[config.mk]
export PLATFORM = ihp-sg13g2
export DESIGN_NAME = sr_flop_bank
export DESIGN_NICKNAME = d
export VERILOG_FILES = /design/src/rtl/sr_flop_bank_pkg.sv /design/src/rtl/sr_cell.sv /design/src/rtl/sr_flop_bank.sv
export SDC_FILE = /design/constraint.sdc
export NUM_CORES = 1
export LEC_CHECK = 0
export ABC_AREA = 1
export BUFFER_PORTS_ARGS = -buffer_cell sg13g2_buf_2
export CORE_AREA = 20 20 83 86
export DETAILED_ROUTE_END_ITERATION = 10
export DIE_AREA = 0 0 103 106
export HOLD_SLACK_MARGIN = 0.1
export MAX_ROUTING_LAYER = Metal4
export PLACE_DENSITY = 0.72
export SETUP_SLACK_MARGIN = 0.15
export SYNTH_ARGS = -nofsm -noshare
export SYNTH_HDL_FRONTEND = slang
export SYNTH_SLANG_ARGS = --single-unit
[constraint.sdc]
create_clock -name clk -period 0.8 [get_ports clk]
set_clock_uncertainty 0.05 [all_clocks]
set_input_delay 0.2 -clock clk [delete_from_list [all_inputs] [get_ports clk]]
set_output_delay 0.2 -clock clk [all_outputs]
set_load 0.1 [all_outputs]
[src/rtl/sr_flop_bank_pkg.sv]
// Shared definitions for the sr_flop_bank set/reset storage bank:
// conflict-resolution mode encodings, MODE decoding and the per-channel
// next-state function used by every storage cell.
package sr_flop_bank_pkg;

  // Resolution applied when set and reset are both requested on an enabled channel
  typedef enum logic [1:0] {
    SR_SET_DOM = 2'd0,
    SR_RST_DOM = 2'd1,
    SR_HOLD    = 2'd2,
    SR_TOGGLE  = 2'd3
  } sr_mode_e;

  // Map the integer MODE parameter onto an encoding; anything unknown holds
  function automatic sr_mode_e sr_mode_decode(input int mode);
    sr_mode_e res;
    if (mode == 32'sd0) begin
      res = SR_SET_DOM;
    end else if (mode == 32'sd1) begin
      res = SR_RST_DOM;
    end else if (mode == 32'sd3) begin
      res = SR_TOGGLE;
    end else begin
      res = SR_HOLD;
    end
    return res;
  endfunction

  // An enabled channel asking for set and reset at once
  function automatic logic sr_conflict(input logic s, input logic r, input logic e);
    return e & s & r;
  endfunction

  // Next stored value of one channel; every input combination is defined
  function automatic logic sr_next_q(input logic q, input logic s, input logic r,
                                     input logic e, input sr_mode_e mode);
    logic nxt;
    nxt = q;
    if (!e) begin
      nxt = q;
    end else begin
      case ({s, r})
        2'b00: nxt = q;
        2'b10: nxt = 1'b1;
        2'b01: nxt = 1'b0;
        2'b11: begin
          case (mode)
            SR_SET_DOM: nxt = 1'b1;
            SR_RST_DOM: nxt = 1'b0;
            SR_HOLD:    nxt = q;
            SR_TOGGLE:  nxt = ~q;
            default:    nxt = q;
          endcase
        end
        default: nxt = q;
      endcase
    end
    return nxt;
  endfunction

endpackage

[src/rtl/sr_cell.sv]
// One set/reset storage channel: the q flop plus its sticky conflict flag.
// The conflict flag is cleared by conflict_clr unless a new conflict arrives
// on the same clock, in which case the new event wins.
module sr_cell
  import sr_flop_bank_pkg::*;
#(
  parameter logic     RST_VAL = 1'b0,
  parameter sr_mode_e MODE    = SR_SET_DOM
) (
  input  logic clk,
  input  logic rst_n,
  input  logic s,
  input  logic r,
  input  logic e,
  input  logic conflict_clr,
  output logic q,
  output logic conflict
);

  logic q_r;
  logic conflict_r;
  logic q_nxt_s;
  logic conflict_nxt_s;
  logic hit_s;

  assign hit_s = sr_conflict(s, r, e);

  // Next-state decode for the stored bit and the sticky conflict flag
  always_comb begin
    q_nxt_s        = sr_next_q(q_r, s, r, e, MODE);
    conflict_nxt_s = conflict_r;
    if (hit_s) begin
      conflict_nxt_s = 1'b1;
    end else if (conflict_clr) begin
      conflict_nxt_s = 1'b0;
    end else begin
      conflict_nxt_s = conflict_r;
    end
  end

  // State registers with asynchronous reset to the configured value
  always_ff @(posedge clk or negedge rst_n) begin
    if (!rst_n) begin
      q_r        <= RST_VAL;
      conflict_r <= 1'b0;
    end else begin
      q_r        <= q_nxt_s;
      conflict_r <= conflict_nxt_s;
    end
  end

  assign q        = q_r;
  assign conflict = conflict_r;

endmodule

[src/rtl/sr_flop_bank.sv]
// sr_flop_bank: WIDTH independent edge-triggered set/reset cells with
// per-channel enable and compile-time conflict resolution (MODE).
// Optional feature macro: SR_FLOP_BANK_CONFLICT_CNT_EN adds the conflict_cnt
// port and a saturating count of clocks that saw at least one conflict.
module sr_flop_bank
  import sr_flop_bank_pkg::*;
#(
  parameter int               WIDTH   = 8,
  parameter int               MODE    = 0,
  parameter logic [WIDTH-1:0] RST_VAL = {WIDTH{1'b0}},
  parameter int               CNT_W   = 8
) (
  input  logic             clk,
  input  logic             rst_n,
  input  logic [WIDTH-1:0] s,
  input  logic [WIDTH-1:0] r,
  input  logic [WIDTH-1:0] e,
  input  logic             conflict_clr,
  output logic [WIDTH-1:0] q,
  output logic [WIDTH-1:0] q_bar,
  output logic [WIDTH-1:0] conflict
`ifdef SR_FLOP_BANK_CONFLICT_CNT_EN
  ,
  output logic [CNT_W-1:0] conflict_cnt
`endif
);

  // Illegal MODE values fall back to hold inside the decoder
  localparam sr_mode_e MODE_RES = sr_mode_decode(MODE);

  for (genvar i = 0; i < WIDTH; i++) begin : g_cell
    sr_cell #(
      .RST_VAL (RST_VAL[i]),
      .MODE    (MODE_RES)
    ) u_cell (
      .clk          (clk),
      .rst_n        (rst_n),
      .s            (s[i]),
      .r            (r[i]),
      .e            (e[i]),
      .conflict_clr (conflict_clr),
      .q            (q[i]),
      .conflict     (conflict[i])
    );
  end

  assign q_bar = ~q;

`ifdef SR_FLOP_BANK_CONFLICT_CNT_EN
  localparam logic [CNT_W-1:0] CNT_ONE = CNT_W'(1'b1);
  localparam logic [CNT_W-1:0] CNT_MAX = {CNT_W{1'b1}};

  logic [CNT_W-1:0] cnt_r;
  logic [CNT_W-1:0] cnt_nxt_s;
  logic [WIDTH-1:0] hit_s;
  logic             any_hit_s;

  assign hit_s     = e & s & r;
  assign any_hit_s = |hit_s;

  // Saturating counter; a clear on a conflict clock restarts the count at one
  always_comb begin
    cnt_nxt_s = cnt_r;
    if (conflict_clr) begin
      if (any_hit_s) begin
        cnt_nxt_s = CNT_ONE;
      end else begin
        cnt_nxt_s = {CNT_W{1'b0}};
      end
    end else if (any_hit_s && (cnt_r != CNT_MAX)) begin
      cnt_nxt_s = cnt_r + CNT_ONE;
    end else begin
      cnt_nxt_s = cnt_r;
    end
  end

  // Counter register, cleared by the asynchronous reset
  always_ff @(posedge clk or negedge rst_n) begin
    if (!rst_n) begin
      cnt_r <= {CNT_W{1'b0}};
    end else begin
      cnt_r <= cnt_nxt_s;
    end
  end

  assign conflict_cnt = cnt_r;
`else
  // Counter build option disabled: only per-channel conflict flags exist.
`endif

endmodule
==> results.tsv, run 1 <==
stage	metric	value	unit
setup_path	critical_path_class	register to primary output	
finish	design_area	2774	sq um
sta	hold_viol	0	
global_route	grt_first_pass_wirelength	5774	um
setup_path	worstSetupStartpointType	register	
global_route	grt_max_degree	9	
setup_path	r2r_setup_slack	0.24	ns
setup_path	arrival	0.54	ns
setup_path	end_kind	primary output	
clock_network	clkTransAtPathRegs	0.06	ns
global_route	antenna_found_initial	0	
synth	ys_seq_area_share	52.81	%
power	power_density	932.2	nW/um^2
floorplanning	die_area	10920	sq um
clock_network	numCtsBuffers	5	
floorplanning	dieWidth	103	um
setup_path	crit_family	flip-flops	
setup_path	critPathRequiredTime	0.55	ns
sta	finalMaxSlewViolations	0	
placed_design	placed_area	1865	sq um
floorplanning	core	3774	sq um
finish	drive_above_1_share	71.90	%
setup_path	cp.buffers_inverters	2	
finish	syn_to_final_growth	86.92	%
synth	yosys.area.top_type	dfrbpq_1	
sta	fanout_violations	0	
synth	yosys-top-cells-area	dfrbpq_1, nand2_2, nand2_1	
power	leakagePower	0.1001	uW
min_path	worstHoldStart	s[0]	
setup_path	rr_worst_depth	3	
min_path	hold_end	g_cell[0].u_cell.conflict	
run	drv_cap	0	
route	first_pass_iters	4	
global_route	overflow	0	
finish	nNetsFinal	182	
synth	syn_area_per_cell	15.30	sq um
synth	syn_nets	124	
clock_network	holdBufCountCts	0	
route	drcViolationCount	0	
setup_path	worstReg2RegEnd	g_cell[7].u_cell.q	
setup_path	cpPeakStageDelay	0.23	ns
setup_path	cp_max_fo	3	
clock_network	clock_path_buffers	2	
power	ir_worst_vdd	17.78	mV
synth	synth_cell_types	7	
floorplanning	floorplan.initialDensity	39.33	%
placed_design	dp_hpwl	2796	um
min_path	hp-class	input pin to register	
clock_network	insertion_delay	0.18	ns
floorplanning	fp.dieH	106	um
sta	rsz0062_at_grt	yes	
placed_design	gp_congestion	0.7076	
synth	syn_inst	97	
global_route	grt_pass1_vias	787	
setup_path	path_cells	inv_4 > buf_16	
floorplanning	nWellTaps	0	
sta	min_period	0.7886	ns
route	ant_nets	0	
finish	fin_util	73.51	%
sta	setup_violations	0	
floorplanning	std_cell_rows	16	
global_route	grt_usage	7.309	%
status	status	finished clean	
route	wl	3813	um
floorplanning	ios	51	
route	first_iter_violations	24	
synth	yosysWarnings	1	
placed_design	pre_cts_ws	0.09634	ns
sta	fmax	1.268	GHz
setup_path	r2r-start	g_cell[7].u_cell.q	
route	wl_per_cell	24.92	um
clock_network	cts.sinks	16	
sta	worstMarginPinSlew	0.08050	ns
synth	synth-seq-cells	16	
clock_network	h-tree-depth	2	
sta	max_slew_margin	96.79	%
clock_network	cts_root_buf	buf_2	
setup_path	crit_slowest_cell	dfrbpq_2	
min_path	whs_path_depth	3	
synth	syn-cell-area	1484	sq um
sta	period_share	98.57	%
sta	worst_slack	0.01140	ns
placed_design	io_buffers	50	
route	via_per_inst	4.582	
synth	yosysTopAreaCellShare	52.81	%
route	vias	701	
clock_network	cts_tree	done	
sta	holdWs	0.1401	ns
finish	diodes	0	
-- synth_stat cells --
cell type / number
inv_1: 8
buf_1: 16
nand2_2: 28
nand2_1: 20
inv_8: 1
dfrbpq_1: 16
nand3_1: 8
-- repair_timing --
item,CTS,global route
setup endpoints to repair,24,24
setup buffers,11,4
resized for setup,86,2
-- area by class of cell --
class,instances,area [sq um]
Clock buffer,5,45.36
Inverter,9,105.2
Fill cell,173,999.7
Sequential cell,16,812.9
Multi-Input combinational cell,56,522.5
Timing Repair Buffer,67,1288
-- routing by layer --
metal,routed length (um),share of wire (%),track usage [%]
Metal2,2195,58,14.53
Metal4,52,1.4,0
Metal5,0,0,-
Metal3,1565,41,7.373
-- stage by stage --
step	std cells	setup TNS [ns]	power (uW)
3_3_place_gp	133	0	1873
4_1_cts	149	0	2575
6_report	153	0	2586
5_1_grt	153	-0.2283	2674
3_5_place_dp	133	0	1885
2_1_floorplan	97	0	1743
-- worst register-to-register path, stage by stage, from the launching register on --
cell      delay, ns
dfrbpq_2       0.23
buf_1          0.10
nand2_2        0.05
nand2_2        0.03
-- flip-flops by register name, indices dropped and copies added, names as in the netlist --
signal / count
g_cell.u_cell.conflict: 8
g_cell.u_cell.q: 8
-- where the power goes --
group	total [uW]	internal, uW	switching, uW
logic	1050	470	578
registers	1240	1180	67.8
clock network	294	124	171
-- worst max path at each step --
stage,start,end,cells after the start
floorplan,g_cell[0].u_cell.q,q[0],1
global route,g_cell[0].u_cell.q,q_bar[0],2
detailed placement,g_cell[4].u_cell.q,q[4],1
global placement,g_cell[4].u_cell.q,q[4],1
CTS,g_cell[4].u_cell.q,q_bar[4],2
finish,g_cell[4].u_cell.q,q_bar[4],2
-- cells by family after synthesis --
family                 after synthesis  share of synthesized area [%]
and+or+nand+nor                     56                          35.21
buffers and inverters               25                          11.98
DFF                                 16                          52.81
-- cell usage in the layout, fill, tap and decap left out, drive strengths merged --
cell type / count
buf: 72
nand2: 48
dfrbpq: 16
inv: 9
nand3: 8
(Power assumes the default switching activity.)
==> run 2: changes to the inputs <==
- BUFFER_PORTS_ARGS: -buffer_cell sg13g2_buf_2 -> -buffer_cell sg13g2_buf_4
==> results.tsv, run 2 (synthesized netlist as in run 1, its figures left out) <==
stage	metric	value	unit	change
finish	drive_above_1_share	72.55	%	+0.65 points
placed_design	io_buffers	50		unchanged
global_route	grt_usage	7.539	%	+0.23 points
clock_network	h-tree-depth	2		unchanged
route	first_pass_iters	4		unchanged
route	first_iter_violations	18		-25%
floorplanning	core	3774	sq um	unchanged
sta	min_period	0.7893	ns	+0.0006610 ns
setup_path	crit_start	g_cell[2].u_cell.q		
route	wl_per_cell	26.20	um	+5.1%
route	via_per_inst	5.059		+10%
clock_network	cts_root_buf	buf_2		
finish	nFillCells	139		-20%
clock_network	numCtsBuffers	5		unchanged
run	drv_cap	0		unchanged
floorplanning	dieWidth	103	um	unchanged
floorplanning	die_area	10920	sq um	unchanged
global_route	grt.metal4_usage	0	%	unchanged
finish	diodes	0		unchanged
finish	final_cell_mix	nand2_2, buf_4, nand2_1		
setup_path	cp_max_fo	3		unchanged
global_route	grt_max_degree	9		unchanged
floorplanning	nWellTaps	0		unchanged
clock_network	clkTransAtPathRegs	0.05	ns	about the same
min_path	hp-class	input pin to register		
global_route	grt_first_pass_wirelength	5896	um	+2.1%
power	leakagePower	0.09906	uW	-1.1%
sta	rsz0062_at_grt	yes		
placed_design	gp_congestion	0.6973		-1.5%
finish	syn_to_final_growth	96.33	%	
clock_network	clock_path_buffers	2		unchanged
sta	finalMaxSlewViolations	0		unchanged
setup_path	crit_end	q_bar[2]		
clock_network	insertion_delay	0.18	ns	about the same
setup_path	arrival	0.54	ns	about the same
sta	tns	0	ns	unchanged
route	ant_nets	0		unchanged
global_route	grt_pass1_vias	803		+2.0%
sta	setup_violations	0		unchanged
global_route	grt_util_metal3	7.933	%	+0.56 points
setup_path	critical_path_class	register to primary output		
clock_network	holdBufCountCts	0		unchanged
sta	hold_viol	0		unchanged
setup_path	critPathRequiredTime	0.55	ns	about the same
sta	fmax	1.267	GHz	about the same
finish	nNetsFinal	182		unchanged
placed_design	dp_cells	133		unchanged
route	wl	4008	um	+5.1%
setup_path	end_kind	primary output		
clock_network	cts.sinks	16		unchanged
setup_path	r2r_setup_slack	0.16	ns	-0.08 ns
floorplanning	fp.dieH	106	um	unchanged
power	power_density	898.3	nW/um^2	-3.6%
floorplanning	floorplan.initialDensity	39.33	%	unchanged
finish	stdcell_count	153		unchanged
power	ir_worst_vdd	25.29	mV	+42%
setup_path	r2r-start	g_cell[3].u_cell.conflict		
global_route	busiest_layer	Metal2		
setup_path	worstReg2RegEnd	g_cell[3].u_cell.conflict		
route	vias	774		+10%
route	drcViolationCount	0		unchanged
finish	layout_commonest_cell	nand2_2		
setup_path	worstSetupStartpointType	register		
sta	worstMarginPinSlew	0.1158	ns	+0.03533 ns
sta	max_slew_margin	95.38	%	-1.4 points
floorplanning	std_cell_rows	16		unchanged
placed_design	dp_hpwl	2805	um	+0.31%
floorplanning	ios	51		unchanged
finish	fin_util	77.21	%	+3.7 points
global_route	grt_use_metal2	14.53	%	unchanged
sta	fanout_violations	0		unchanged
global_route	antenna_found_initial	0		unchanged
status	status	finished clean		
sta	period_share	98.66	%	about the same
clock_network	cts_tree	done		
global_route	overflow	0		unchanged
setup_path	rr_worst_depth	4		+1
run 2: critical path, cell delays in order, from the launching register on:
cell and delay (ns):
dfrbpq_2 0.23, inv_4 0.04, buf_16 0.09
run 2: cell type report:
cell class                 instances  area [sq um]  area share (%)
timing repair buffer              67          1424           48.88
sequential                        16         812.9           27.90
multi-input combinational         56         526.2           18.06
inverter                           9         105.2           3.611
clock buffer                       5         45.36           1.557
run 2: worst min path at each step:
stage,end,cells after the start,slack (ns),start
after detailed placement,g_cell[0].u_cell.conflict,2,0.24,g_cell[0].u_cell.conflict
after CTS,g_cell[0].u_cell.conflict,3,0.12,r[0]
after floorplan,g_cell[0].u_cell.conflict,2,0.22,g_cell[0].u_cell.conflict
after global placement,g_cell[7].u_cell.conflict,2,0.23,g_cell[7].u_cell.conflict
after global routing,g_cell[0].u_cell.q,3,0.11,s[0]
final,g_cell[6].u_cell.conflict,3,0.13,s[6]
run 2: metal layers:
metal	share of wire, %	routed length [um]
Metal2	56	2250
Metal3	43	1738
Metal4	0.50	20
Metal5	0	0
run 2: stage by stage:
step / instance area (sq um) / total power (uW) / hold slack [ns] / worst slack [ns]
2_1_floorplan: 1528 / 1743 / 0.2203 / 0.1385
3_3_place_gp: 2130 / 1962 / 0.2327 / 0.1562
3_5_place_dp: 2130 / 1970 / 0.2372 / 0.1523
4_1_cts: 2849 / 2599 / 0.1185 / 0.0001673
5_1_grt: 2914 / 2699 / 0.1099 / -0.03328
6_report: 2914 / 2618 / 0.1288 / 0.01074
run 2: power breakdown:
part           switching [uW]  internal (uW)  total [uW]
Clock                     173            123         296
Combinational             579            497        1080
Sequential               68.8           1180        1250
Total                     821           1800        2620
run 2: timing repair:
| item | CTS | global route |
|---|---|---|
| resized for setup | 62 | 4 |
| setup buffers | 10 | 5 |
| pin swaps | 0 | 1 |
| endpoints found under the setup margin | 24 | 24 |
| endpoints found under the hold margin | 0 | 0 |
